**src/rtl/apb_cmd_master.sv**
```systemverilog
// APB requester: converts a valid/ready command stream into APB SETUP/ACCESS
// transfers, returns one response per command on a valid/ready channel, and
// aborts transfers to a slave that never raises PREADY.
module apb_cmd_master #(
    parameter int ADDR_W  = 8,
    parameter int DATA_W  = 8,
    parameter int TIMEOUT = 16
) (
    input  logic              pclk,
    input  logic              preset_n,
    // command channel
    input  logic              cmd_valid,
    output logic              cmd_ready,
    input  logic              cmd_write,
    input  logic [ADDR_W-1:0] cmd_addr,
    input  logic [DATA_W-1:0] cmd_wdata,
    // response channel
    output logic              rsp_valid,
    input  logic              rsp_ready,
    output logic [DATA_W-1:0] rsp_rdata,
    output logic              rsp_err,
    output logic              rsp_timeout,
    // APB requester side
    output logic              psel,
    output logic              penable,
    output logic              pwrite,
    output logic [ADDR_W-1:0] paddr,
    output logic [DATA_W-1:0] pwdata,
    input  logic [DATA_W-1:0] prdata,
    input  logic              pready,
    input  logic              pslverr
);

    localparam logic [1:0] ST_IDLE   = 2'd0;
    localparam logic [1:0] ST_SETUP  = 2'd1;
    localparam logic [1:0] ST_ACCESS = 2'd2;
    localparam logic [1:0] ST_RESP   = 2'd3;

    // Watchdog counts completed wait cycles 0..TIMEOUT-1; TIMEOUT=0 disables it.
    localparam int               CNT_W    = (TIMEOUT > 1) ? $clog2(TIMEOUT) : 1;
    localparam logic [CNT_W-1:0] CNT_LAST = (TIMEOUT > 0) ? CNT_W'(TIMEOUT - 1) : '0;
    localparam bit               WDOG_EN  = (TIMEOUT > 0);

    logic [1:0]        state_q, state_d;
    logic [CNT_W-1:0]  cnt_q, cnt_d;
    logic              psel_q, psel_d;
    logic              penable_q, penable_d;
    logic              pwrite_q, pwrite_d;
    logic [ADDR_W-1:0] paddr_q, paddr_d;
    logic [DATA_W-1:0] pwdata_q, pwdata_d;
    logic              rsp_valid_q, rsp_valid_d;
    logic [DATA_W-1:0] rsp_rdata_q, rsp_rdata_d;
    logic              rsp_err_q, rsp_err_d;
    logic              rsp_timeout_q, rsp_timeout_d;

    logic wdog_expire;

    // The current wait cycle is the TIMEOUT-th one without PREADY.
    assign wdog_expire = WDOG_EN && (cnt_q == CNT_LAST);

    // Next-state logic for the command -> SETUP -> ACCESS -> response sequence
    always_comb begin
        // NOTE: every _d defaults to its _q so no path through the case infers a latch.
        state_d       = state_q;
        cnt_d         = cnt_q;
        psel_d        = psel_q;
        penable_d     = penable_q;
        pwrite_d      = pwrite_q;
        paddr_d       = paddr_q;
        pwdata_d      = pwdata_q;
        rsp_valid_d   = rsp_valid_q;
        rsp_rdata_d   = rsp_rdata_q;
        rsp_err_d     = rsp_err_q;
        rsp_timeout_d = rsp_timeout_q;

        case (state_q)
            ST_IDLE: begin
                if (cmd_valid) begin
                    pwrite_d = cmd_write;
                    paddr_d  = cmd_addr;
                    pwdata_d = cmd_wdata;
                    psel_d   = 1'b1;
                    state_d  = ST_SETUP;
                end
            end
            ST_SETUP: begin
                penable_d = 1'b1;
                cnt_d     = '0;
                state_d   = ST_ACCESS;
            end
            ST_ACCESS: begin
                if (pready) begin
                    // Normal completion; PREADY wins over a simultaneous expiry.
                    psel_d        = 1'b0;
                    penable_d     = 1'b0;
                    rsp_valid_d   = 1'b1;
                    rsp_rdata_d   = pwrite_q ? '0 : prdata;
                    rsp_err_d     = pslverr;
                    rsp_timeout_d = 1'b0;
                    state_d       = ST_RESP;
                end else if (wdog_expire) begin
                    psel_d        = 1'b0;
                    penable_d     = 1'b0;
                    rsp_valid_d   = 1'b1;
                    rsp_rdata_d   = '0;
                    rsp_err_d     = 1'b1;
                    rsp_timeout_d = 1'b1;
                    state_d       = ST_RESP;
                end else begin
                    cnt_d = cnt_q + CNT_W'(1);
                end
            end
            ST_RESP: begin
                if (rsp_ready) begin
                    rsp_valid_d = 1'b0;
                    state_d     = ST_IDLE;
                end
            end
            default: state_d = ST_IDLE;
        endcase
    end

    // State and output registers; reset drops the bus and discards any response
    always_ff @(posedge pclk or negedge preset_n) begin
        if (!preset_n) begin
            state_q       <= ST_IDLE;
            cnt_q         <= '0;
            psel_q        <= 1'b0;
            penable_q     <= 1'b0;
            pwrite_q      <= 1'b0;
            paddr_q       <= '0;
            pwdata_q      <= '0;
            rsp_valid_q   <= 1'b0;
            rsp_rdata_q   <= '0;
            rsp_err_q     <= 1'b0;
            rsp_timeout_q <= 1'b0;
        end else begin
            // NOTE: non-blocking updates so every register samples pre-edge values.
            state_q       <= state_d;
            cnt_q         <= cnt_d;
            psel_q        <= psel_d;
            penable_q     <= penable_d;
            pwrite_q      <= pwrite_d;
            paddr_q       <= paddr_d;
            pwdata_q      <= pwdata_d;
            rsp_valid_q   <= rsp_valid_d;
            rsp_rdata_q   <= rsp_rdata_d;
            rsp_err_q     <= rsp_err_d;
            rsp_timeout_q <= rsp_timeout_d;
        end
    end

    assign cmd_ready   = (state_q == ST_IDLE);
    assign psel        = psel_q;
    assign penable     = penable_q;
    assign pwrite      = pwrite_q;
    assign paddr       = paddr_q;
    assign pwdata      = pwdata_q;
    assign rsp_valid   = rsp_valid_q;
    assign rsp_rdata   = rsp_rdata_q;
    assign rsp_err     = rsp_err_q;
    assign rsp_timeout = rsp_timeout_q;

endmodule

```
**config.mk**
```make
export PLATFORM = ihp-sg13g2
export DESIGN_NAME = apb_cmd_master
export DESIGN_NICKNAME = d
export VERILOG_FILES = /design/src/rtl/apb_cmd_master.sv
export SDC_FILE = /design/constraint.sdc
export NUM_CORES = 1
export LEC_CHECK = 0
export ABC_AREA = 1
export BUFFER_PORTS_ARGS = -buffer_cell sg13g2_buf_2
export CAP_MARGIN = 20
export CORE_UTILIZATION = 49
export DETAILED_ROUTE_END_ITERATION = 7
export GPL_TIMING_DRIVEN = 0
export HOLD_SLACK_MARGIN = 0.05
export PLACE_DENSITY = 0.81
export SLEW_MARGIN = 0
export SYNTH_ARGS = -nofsm -noshare
export SYNTH_HDL_FRONTEND = slang
export SYNTH_SLANG_ARGS = --single-unit
```
**constraint.sdc**
```tcl
create_clock -name pclk -period 1 [get_ports pclk]
set_input_delay 0.1 -clock pclk [delete_from_list [all_inputs] [get_ports pclk]]
set_output_delay 0.1 -clock pclk [all_outputs]
set_load 0.02 [all_outputs]
```
# == After elaboration in Yosys (flattened, before gate mapping) ==
# Cells that the tools add are included.
# Widths: inputs -> output; s select.
# classes
n_addsub,1
eq_ne,9
n_mux,22
n_reduce_logical,12
# op_table
op,n
$mux 8,3
$reduce_and 3->1,4
$mux 1,8
$mux 2,4
$mux 4,2
$ne 2x2->1 const B,4
$pmux 2 s4,1
$pmux 4 s2,1
$reduce_bool 2->1,4
$pmux 1 s2,3
$reduce_and 2->1,3
$add 4x1->4 const B,1
$eq 2x2->1 const B,2
$eq 4x4->1 const B,1
$ne 3x3->1 const B,1
$eq 2x1->1 const B,1
$logic_not 2->1,1
# word_totals
register_bits,36
input_bits,31
out_inout_bits,31
word_cells,55

# == Depth between registers and ports, before layout ==
# Gate-level depths: netlist of run 1.
# logic_depth
word_depth,4
ltp_mapped,7
mapped_depth_nobuf,7

# == Worst setup path after synthesis of run 1 ==
# No wires, ideal clock.
# synth_timing
kind,register -> register
startpoint,register state_q[1]
endpoint,register pwrite_q (netlist: pwrite)
setup_time_ns,0.119
arrival_ns,0.819
required_ns,0.881
setup_slack_ns,0.062
path_stages_with_launch,6
path_buffers,2
period_less_slack_ns,0.938
cell_sequence,dfrbpq_1 > nor2_1 > nand2_1 > buf_4 > buf_8 > mux2_1
# synth_via
elab_chain_len,2
# synth_rtl
item,line,source
"start, declared",44,"logic [1:0] state_q, state_d;"
"start signal, assigned",139,state_q <= state_d;
$logic_not 2->1,-,
net cmd_ready,13,"output logic cmd_ready,"
$reduce_and 2->1 (no line),-,
"end signal, assigned",143,pwrite_q <= pwrite_d;
"end, declared",48,"logic pwrite_q, pwrite_d;"
# The timed path passes the listed nets, and every way through them passes these cells.
# A chain may end at the register's enable or synchronous reset.

# == Final worst setup path of run 1 ==
# layout_timing
startpoint,register cnt_q[0]
endpoint,register rsp_rdata_q[4] (netlist: rsp_rdata[4])
# layout_via
elab_chain_len,3
# layout_rtl
item,line,source
"start, declared",45,"logic [CNT_W-1:0] cnt_q, cnt_d;"
"start signal, assigned",140,cnt_q <= cnt_d;
$eq 4x4->1,59,assign wdog_expire = WDOG_EN && (cnt_q == CNT_LAST);
$reduce_bool 2->1 (no line),-,
$reduce_and 2->1 (no line),-,
"end signal, assigned",147,rsp_rdata_q <= rsp_rdata_d;
"end, declared",52,"logic [DATA_W-1:0] rsp_rdata_q, rsp_rdata_d;"
# Every way passes these cells.

==> metrics.txt, run 1 <==
run status complete, no violations; Netlist cell types 15; CP cell instances nand2_2 > nor2b_2 > nand2_2 > a21oi_2 > buf_8 > buf_8 > nand3_1 > o21ai_1; Post-Syn Area 2730 um2; Final Max Tran Viols 0; Sw Pwr 1590 uW; Pwr Total 5740 uW; area grow syn2layout 40.2%; Die Y 110 um; Antenna Cells 0; Combinational Power Share 0.336; CP peak stage delay 0.20 ns; Min-Delay Path Class primary input to flip-flop; Finished Layout Cells 237; post-DP HPWL 4.62 mm; Worst path slowest cell dfrbpq_2; clock latency on the worst-skew pair 0.22 ns; most frequent cells in the layout buf_2, dfrbpq_1, inv_1; clock group share of total power 0.117; crit path max fanout 5; cell family with most CP delay simple AND/OR/NAND/NOR gates; Post-DRT Antenna Nets 0; hold slack 0.0582 ns; Placer Congestion 0.521; number of CTS-inserted buffers 9; area leader, netlist dfrbpq_1; Port Buffers 61; DRC 0; Initial Util 0.513; final setup violating endpoints 0; Static Leak 0.126 uW; root buf cell buf_4; Final Hold Viols 0; first-pass GRT wire length 9.17 mm; Syn Nets 163; relative slew slack 0.879; post-synthesis area per instance 20.6 um2; I/O pin cnt 62; Layout Nets 266; vias per cell 5.58; Max-Cap Viols 0; placed cell count 203; post-route minimum period 0.951 ns; final core occ 0.720; clock slew at reported path FFs 0.04 ns; CTS tree done; die width 110 um; Final Cycle Share 0.951; tap cells 0; setup_tns 0 ns; post-synthesis sequential area ratio 0.647; WL final 6.19 mm; Iteration-0 DRC Markers 103; top post-synthesis cells by area dfrbpq_1, mux2_1, nand3_1; Vias 1323; Pre-antenna DRT Iters 4; GRT Residual Overflow 0; CTS sink cnt 36; DR WL/cell 26.1 um; synthesized flop and latch total 36; die area 12000 um2; WP data arrival 1.04 ns; Bufs and invs on worst path 2; Reg power frac 0.548; max frequency 1.05 GHz; initial antenna violation count 0; internal power 4150 uW; sw frac 0.277; CTS max path bufs 2; num rows 19; Clock Skews 0.00514 ns; PD cells 1500 nW/um2; Worst Tran Pin Value 0.304 ns; GR Util All Layers 0.0719; H-tree depth 3; core area 5310 um2; Post-Synthesis Cells 132; max-fanout violation count 0; warning count from the yosys run 1; commonest non-fill, non-tap cell in the layout buf_2; worst vdd ir 0.0105 V; share of Yosys cell area claimed by the top area cell type 0.647; Critical Path End Type flip-flop; Setup crit start kind flip-flop; Worst EP required 1.09 ns; Setup CP Type flip-flop to flip-flop; pin count of the biggest net entering global routing 9; share of layout cells above drive strength 1 0.380; vias in the first global route 1318
==> per-stage QoR <==
stage / instance area (um2) / worst slack [ns]
CTS: 3670 / 0.00104
finish: 3820 / 0.0485
floorplan: 2730 / 0.0622
global route: 3820 / -0.0333
global placement: 3280 / 0.0490
detailed placement: 3350 / -0.340
==> power groups by stage <==
stage	Clock [uW]	Combinational (uW)	Sequential, uW
6_report	670	1930	3150
2_1_floorplan	0	658	3450
4_1_cts	678	1770	3160
3_3_place_gp	0	1620	3130
5_1_grt	740	2070	3210
3_5_place_dp	0	1690	3170
==> logic make-up (layout without fill, tap and decap cells) <==
logic type	count (synthesis)	in the layout	share of synthesized area
AND/OR/NAND/NOR	34	34	0.105
multiplexers	17	17	0.113
flip-flops	36	36	0.647
buffers and inverters	26	131	0.0686
AO/OA/AOI/OAI	19	19	0.0659
==> final timing paths <==
| kind | from | end | slack (ns) | depth (start not counted) |
|---|---|---|---|---|
| setup / recovery | cnt_q[0]$_DFFE_PN0P_ | rsp_rdata[4]$_DFFE_PN0P_ | 0.05 | 8 |
| hold / removal | prdata[1] | rsp_rdata[1]$_DFFE_PN0P_ | 0.06 | 3 |
| setup reg to reg | cnt_q[0]$_DFFE_PN0P_ | rsp_rdata[4]$_DFFE_PN0P_ | 0.05 | 8 |
| hold reg to reg | rsp_valid$_DFFE_PN0P_ | rsp_valid$_DFFE_PN0P_ | 0.29 | 2 |
| max in group asynchronous | preset_n | pwdata[4]$_DFFE_PN0P_ | 0.27 | 4 |
| min in group asynchronous | preset_n | pwdata[3]$_DFFE_PN0P_ | 0.19 | 2 |
==> area by class of cell <==
type / count / area, um2
plain buffers: 3 / 61.7
clock buffers: 9 / 131
clock inverters: 4 / 21.8
fillers: 222 / 1490
inverters: 23 / 127
multi-input cells: 70 / 786
flip-flops and latches: 36 / 1770
repair buffers: 92 / 924
==> state kept, by name, summed over array words and instances (netlist names) <==
signal	cells
pwdata	8
pwrite	1
rsp_err	1
rsp_valid	1
psel	1
paddr	8
state_q	2
cnt_q	4
penable	1
rsp_timeout	1
rsp_rdata	8
==> timing repair <==
| item | 4_1_cts | 5_1_grt |
|---|---|---|
| endpoints found under the setup margin | 29 | 20 |
| pin swaps | 1 | 3 |
| cloned | 0 | 0 |
| resized for setup | 14 | 5 |
| hold buffers | 6 | 2 |
| hold endpoints to repair | 6 | 2 |
| setup buffers | 2 | 11 |
==> cells in the mapped netlist <==
cell	count
a21oi_2	1
nand2_2	2
nor2b_2	1
buf_8	2
dfrbpq_1	36
o21ai_1	11
mux2_1	17
nand3_1	14
nand2b_1	1
nand2_1	7
buf_4	1
a22oi_1	1
inv_1	23
nor2_1	9
a21oi_1	6
==> per-layer routing <==
metal   up-vias  global-route usage  share of wire  wire length (um)
Metal2      614               0.207           0.60              3690
Metal4        0             0.00401          0.036               225
Metal5        -                   0              0                 0
Metal3       39              0.0927           0.37              2280
Metal1      670                   -              -                 -
==> worst register-to-register path, stage delays in order, from the launching register on <==
cell and delay, ns:
dfrbpq_2 0.20, nand2_2 0.08, nor2b_2 0.08, nand2_2 0.07, a21oi_2 0.09, buf_8 0.10
buf_8 0.07, nand3_1 0.07, o21ai_1 0.06
Power figures use the tool's default switching activity.
==> run 2: changes to the inputs <==
--- a/config.mk
+++ b/config.mk
@@ -8,11 +8,11 @@
 export ABC_AREA = 1
 export BUFFER_PORTS_ARGS = -buffer_cell sg13g2_buf_2
 export CAP_MARGIN = 20
-export CORE_UTILIZATION = 49
+export CORE_UTILIZATION = 40
 export DETAILED_ROUTE_END_ITERATION = 7
 export GPL_TIMING_DRIVEN = 0
 export HOLD_SLACK_MARGIN = 0.05
-export PLACE_DENSITY = 0.81
+export PLACE_DENSITY = 0.68
 export SLEW_MARGIN = 0
 export SYNTH_ARGS = -nofsm -noshare
 export SYNTH_HDL_FRONTEND = slang
==> run 2 against run 1 <==
  * Highest routed layer unchanged
  * Worst hold slack got worse by 0.0017 ns
  * Non-clock buffer count increased by 11
  * Via count decreased by 2.6%
  * First-iteration DRC count decreased by 43%
==> metrics.txt, run 2 (synthesis results as in run 1) <==
run status complete, no violations; hold-critical path endpoint rsp_rdata[4]$_DFFE_PN0P_; Worst Tran Pin Value 0.313 ns; Max-Cap Viols 0; Placer Congestion 0.567; relative slew slack 0.875; most frequent cells in the layout buf_2, dfrbpq_1, inv_1; Clock Skews 0.00403 ns; internal power 4170 uW; CTS max path bufs 2; sw frac 0.270; Worst EP required 1.09 ns; CTS tree done; num rows 21; Hold Crit Depth 3; Layout Nets 277; Iteration-0 DRC Markers 59; Final Cycle Share 0.962; Setup crit start kind flip-flop; WP data arrival 1.06 ns; GR Util All Layers 0.0615; DRT Metal2 WL 3.36 mm; vias in the first global route 1308; RR Startpoint cnt_q[0]$_DFFE_PN0P_; clock latency on the worst-skew pair 0.23 ns; pin count of the biggest net entering global routing 9; CTS sink cnt 36; vias per cell 5.19; Pwr Total 5710 uW; DR WL/cell 24.4 um; Reg power frac 0.550; Vias 1288; Setup CP Type flip-flop to flip-flop; Post-DRT Antenna Nets 0; Worst path slowest cell dfrbpq_2; I/O pin cnt 62; number of CTS-inserted buffers 9; Metal4 wire length 76 um; Metal3 Wirelength 2.63 mm; share of layout cells above drive strength 1 0.359; r2r endpoint rsp_rdata[3]$_DFFE_PN0P_; die area 13800 um2; Die Y 118 um; commonest non-fill, non-tap cell in the layout buf_2; max frequency 1.04 GHz; Antenna Cells 0; RSZ-0062 raised after global routing yes; Final Max Tran Viols 0; Min-Delay Path Class primary input to flip-flop; clock slew at reported path FFs 0.04 ns; Critical Path End Type flip-flop; first-pass GRT wire length 8.85 mm; R2R depth 8; Final Hold Viols 0; clock group share of total power 0.120; final setup violating endpoints 0; H-tree depth 3; HP Start prdata[4]; DRC 0; max-fanout violation count 0; post-DP HPWL 4.34 mm; final core occ 0.618; root buf cell buf_4; CP peak stage delay 0.21 ns; r2r setup slk 0.04 ns; Sw Pwr 1540 uW; GRT Residual Overflow 0; PD cells 1420 nW/um2; core area 6520 um2; initial antenna violation count 0; Static Leak 0.189 uW; worst vdd ir 0.0244 V; FILL cells 321; tap cells 0; Combinational Power Share 0.330; post-route minimum period 0.962 ns; crit path max fanout 5; CP cell instances nand2_2 > nor2b_2 > nand2_2 > a21oi_2 > buf_8 > buf_8 > nand3_1 > o21ai_1; WL final 6.06 mm; Initial Util 0.418; die width 118 um; area grow syn2layout 47.7%; Port Buffers 61; Pre-antenna DRT Iters 4
## run 2: cell types whose count changed in the layout (fill, tap and decap cells not counted), sizes merged
cell / delta
buf: -2
dlygate4sd3: +13
## run 2: worst max-delay path by stage
stage | from | to | slack (ns) | cells past startpoint
2_1_floorplan | state_q[1]$_DFFE_PN0P_ | pwrite$_DFFE_PN0P_ | 0.06 | 5
3_5_place_dp | state_q[1]$_DFFE_PN0P_ | pwdata[0]$_DFFE_PN0P_ | -0.37 | 7
4_1_cts | cnt_q[1]$_DFFE_PN0P_ | rsp_rdata[0]$_DFFE_PN0P_ | 0.002 | 8
5_1_grt | cnt_q[0]$_DFFE_PN0P_ | rsp_rdata[4]$_DFFE_PN0P_ | -0.04 | 8
3_3_place_gp | state_q[1]$_DFFE_PN0P_ | rsp_rdata[0]$_DFFE_PN0P_ | 0.03 | 6
6_report | cnt_q[0]$_DFFE_PN0P_ | rsp_rdata[3]$_DFFE_PN0P_ | 0.04 | 8
## run 2: power groups by stage
stage / registers, uW / clock network, uW / logic [uW]
after global placement: 3130 / 0 / 1610
after floorplan: 3450 / 0 / 658
after CTS: 3140 / 705 / 1750
after global routing: 3200 / 767 / 2040
final: 3140 / 687 / 1880
after detailed placement: 3140 / 0 / 1680
## run 2: final cells by class
cell class | count | area, um2 | share of cell area
Clock buffer | 9 | 131 | 0.0325
Buffer | 3 | 61.7 | 0.0153
Multi-Input combinational cell | 70 | 782 | 0.194
Timing Repair Buffer | 103 | 1130 | 0.281
Inverter | 23 | 127 | 0.0316
Clock inverter | 4 | 21.8 | 0.00541
Sequential cell | 36 | 1770 | 0.440
## run 2: metal layers
metal / vias to the layer above / GRT usage / part of all wire
Metal1: 691 / - / -
Metal2: 579 / 0.160 / 0.55
Metal3: 18 / 0.0945 / 0.43
Metal4: 0 / 0 / 0.013
Metal5: - / 0 / 0
## run 2: repair_timing
item / CTS / global route
setup buffers: 2 / 10
hold buffers: 7 / 14
resized for setup: 14 / 5
setup endpoints to repair: 29 / 17
pin swaps: 1 / 4
endpoints found under the hold margin: 7 / 14
## run 2: critical path: cells and delay by family (launching register included)
family | cells | cell delay [ns]
buf+inv | 2 | 0.17
compound gates | 2 | 0.15
simple gates | 4 | 0.31
flops | 1 | 0.21
## run 2: metrics by stage
stage / setup WS (ns) / hold slack (ns) / setup TNS [ns] / instance area, um2 / instances
2_1_floorplan: 0.0622 / 0.180 / 0 / 2730 / 132
3_3_place_gp: 0.0271 / 0.249 / 0 / 3280 / 193
3_5_place_dp: -0.365 / 0.257 / -5.23 / 3340 / 202
4_1_cts: 0.00179 / 0.0507 / 0 / 3680 / 224
5_1_grt: -0.0356 / 0.0510 / -0.0674 / 4020 / 248
6_report: 0.0383 / 0.0566 / 0 / 4020 / 248
==> run 3: changes to the inputs <==
--- a/config.mk
+++ b/config.mk
@@ -13,6 +13,7 @@
 export GPL_TIMING_DRIVEN = 0
 export HOLD_SLACK_MARGIN = 0.05
 export PLACE_DENSITY = 0.68
+export REMOVE_ABC_BUFFERS = 1
 export SLEW_MARGIN = 0
 export SYNTH_ARGS = -nofsm -noshare
 export SYNTH_HDL_FRONTEND = slang
==> constraint.sdc (replaced) <==
create_clock -name pclk -period 1.2 [get_ports pclk]
set_input_delay 0.12 -clock pclk [delete_from_list [all_inputs] [get_ports pclk]]
set_output_delay 0.12 -clock pclk [all_outputs]
set_load 0.02 [all_outputs]
==> run 3 against run 2 <==
  * Worst hold slack better by 0.0077 ns
  * Wire length is 13% lower
  * Utilization is 8.5 points lower
  * Cell count is 14% lower
  * Register-to-register slack better by 0.05 ns
  * Setup slack better by 0.050 ns
  * Sequential share of layout area is 6.8 points higher
  * Fmax is 13% lower
  * Flip-flop and latch count stayed put
  * Non-clock buffer count is 34 lower
  * Final area is 14% lower
  * Critical endpoint is now pwdata[7]$_DFFE_PN0P_
==> metrics.txt, run 3 (synthesis results as in run 1) <==
most frequent cells in the layout buf_2, dfrbpq_1, inv_1; Clock Skews 0.00580 ns; vias per cell 5.36; Iteration-0 DRC Markers 54; clock slew at reported path FFs 0.04 ns; final setup margin 0.0883 ns; die width 118 um; WL final 5.27 mm; DRT Metal2 WL 2.72 mm; Setup CP Type flip-flop to flip-flop; Final Cell Area 3470 um2; placed cell areas 3290 um2; CP peak stage delay 0.23 ns; Setup crit start kind flip-flop; Metal3 Wirelength 2.50 mm; PD cells 1300 nW/um2; Static Leak 0.212 uW; Final Cycle Share 0.926; GR Util All Layers 0.0553; HP Start prdata[2]; CP Launch Point state_q[1]$_DFFE_PN0P_; Critical Path Most Common Cell buf_2; commonest non-fill, non-tap cell in the layout buf_2; root buf cell buf_4; clock latency on the worst-skew pair 0.22 ns; Worst path slowest cell dfrbpq_1; pin count of the biggest net entering global routing 9; Pre-antenna DRT Iters 4; vias in the first global route 1272; Worst EP required 1.30 ns; Initial Util 0.418; Antenna Cells 0; Metal4 wire length 54 um; RR Startpoint state_q[1]$_DFFE_PN0P_; Die Y 118 um; Critical Path End Type flip-flop; tap cells 0; relative slew slack 0.866; RSZ-0062 raised after global routing no; GRT Residual Overflow 0; CP cell instances nor2_1 > nand2_2 > buf_2 > buf_2 > mux2_1; CTS sink cnt 36; CTS tree done; core area 6520 um2; max frequency 0.900 GHz; run status complete, no violations; Placer Congestion 0.575; area grow syn2layout 27.3%; Vias 1147; number of CTS-inserted buffers 9; Worst Tran Pin Value 0.335 ns; pre-CTS setup slack -0.0924 ns; max-fanout violation count 0; H-tree depth 3; CTS max path bufs 2; postcts setup bufs 0; final setup violating endpoints 0; num rows 21; Finished Layout Cells 214; post-route minimum period 1.11 ns; worst vdd ir 0.0109 V; DR WL/cell 24.6 um; share of layout cells above drive strength 1 0.369; WP data arrival 1.22 ns; Final Max Tran Viols 0; Layout Nets 243; first-pass GRT wire length 8.13 mm; crit path max fanout 8; Port Buffers 61; DRC 0; post-DP HPWL 4.22 mm; die area 13800 um2; I/O pin cnt 62; FILL cells 363; Reg area 1760 um2; initial antenna violation count 0; Post-DRT Antenna Nets 0; Max-Cap Viols 0; area of the multi-input gates 778 um2; Final Hold Viols 0; placed cell count 200; Min-Delay Path Class primary input to flip-flop
[run 3: changes by cell type in the layout (fill, tap and decap cells not counted)]
cell,before,now
dlygate4sd3_1,21,1
buf_1,16,7
buf_8,7,0
dfrbpq_1,32,36
dfrbpq_2,4,0
buf_2,61,64
buf_4,10,9
nor2_1,8,9
nor2_2,1,0
[run 3: layout make-up]
class	instances	share of cell area
Timing Repair Buffer	72	0.187
Clock buffer	9	0.0377
Clock inverter	4	0.00628
Inverter	23	0.0366
Multi-Input combinational cell	70	0.224
Sequential cell	36	0.508
[run 3: final timing paths]
path | to | slack, ns | cells after the start
worst min-delay path | rsp_rdata[2]$_DFFE_PN0P_ | 0.06 | 3
max in group asynchronous | pwdata[4]$_DFFE_PN0P_ | 0.60 | 3
worst max-delay path | pwdata[7]$_DFFE_PN0P_ | 0.09 | 5
worst max register to register | pwdata[7]$_DFFE_PN0P_ | 0.09 | 5
worst min register to register | rsp_valid$_DFFE_PN0P_ | 0.29 | 2
min in group asynchronous | cnt_q[0]$_DFFE_PN0P_ | 0.30 | 2
[run 3: per-stage QoR]
step | TNS (ns) | hold slack, ns | utilization | power (uW)
finish | 0 | 0.0642 | 0.532 | 4500
global route | 0 | 0.0581 | 0.532 | 4750
CTS | 0 | 0.0591 | 0.532 | 4530
detailed placement | -0.692 | 0.276 | 0.505 | 3970
global placement | -0.515 | 0.267 | 0.494 | 3910
floorplan | -0.649 | 0.200 | - | 3380
[run 3: power by group]
part | switching [uW] | internal [uW]
Clock | 269 | 284
Sequential | 200 | 2410
Combinational | 735 | 602
Total | 1200 | 3290
[run 3: repair_timing]
| item | CTS | global route |
|---|---|---|
| pin swaps | 0 | 0 |
| endpoints found under the setup margin | 8 | 13 |
| endpoints found under the hold margin | 1 | 0 |
| resized for setup | 2 | 3 |
| hold buffers | 1 | 0 |
[run 3: worst max-delay path: cells and delay by family, from the launching register on]
family,cells,cell delay [ns]
mux,1,0.15
buf+inv,2,0.32
flops,1,0.23
simple gates,2,0.29
[run 3: per-layer routing]
| metal | track usage | part of all wire |
|---|---|---|
| Metal2 | 0.134 | 0.52 |
| Metal3 | 0.0921 | 0.47 |
| Metal4 | 0.000344 | 0.010 |
| Metal5 | 0 | 0 |
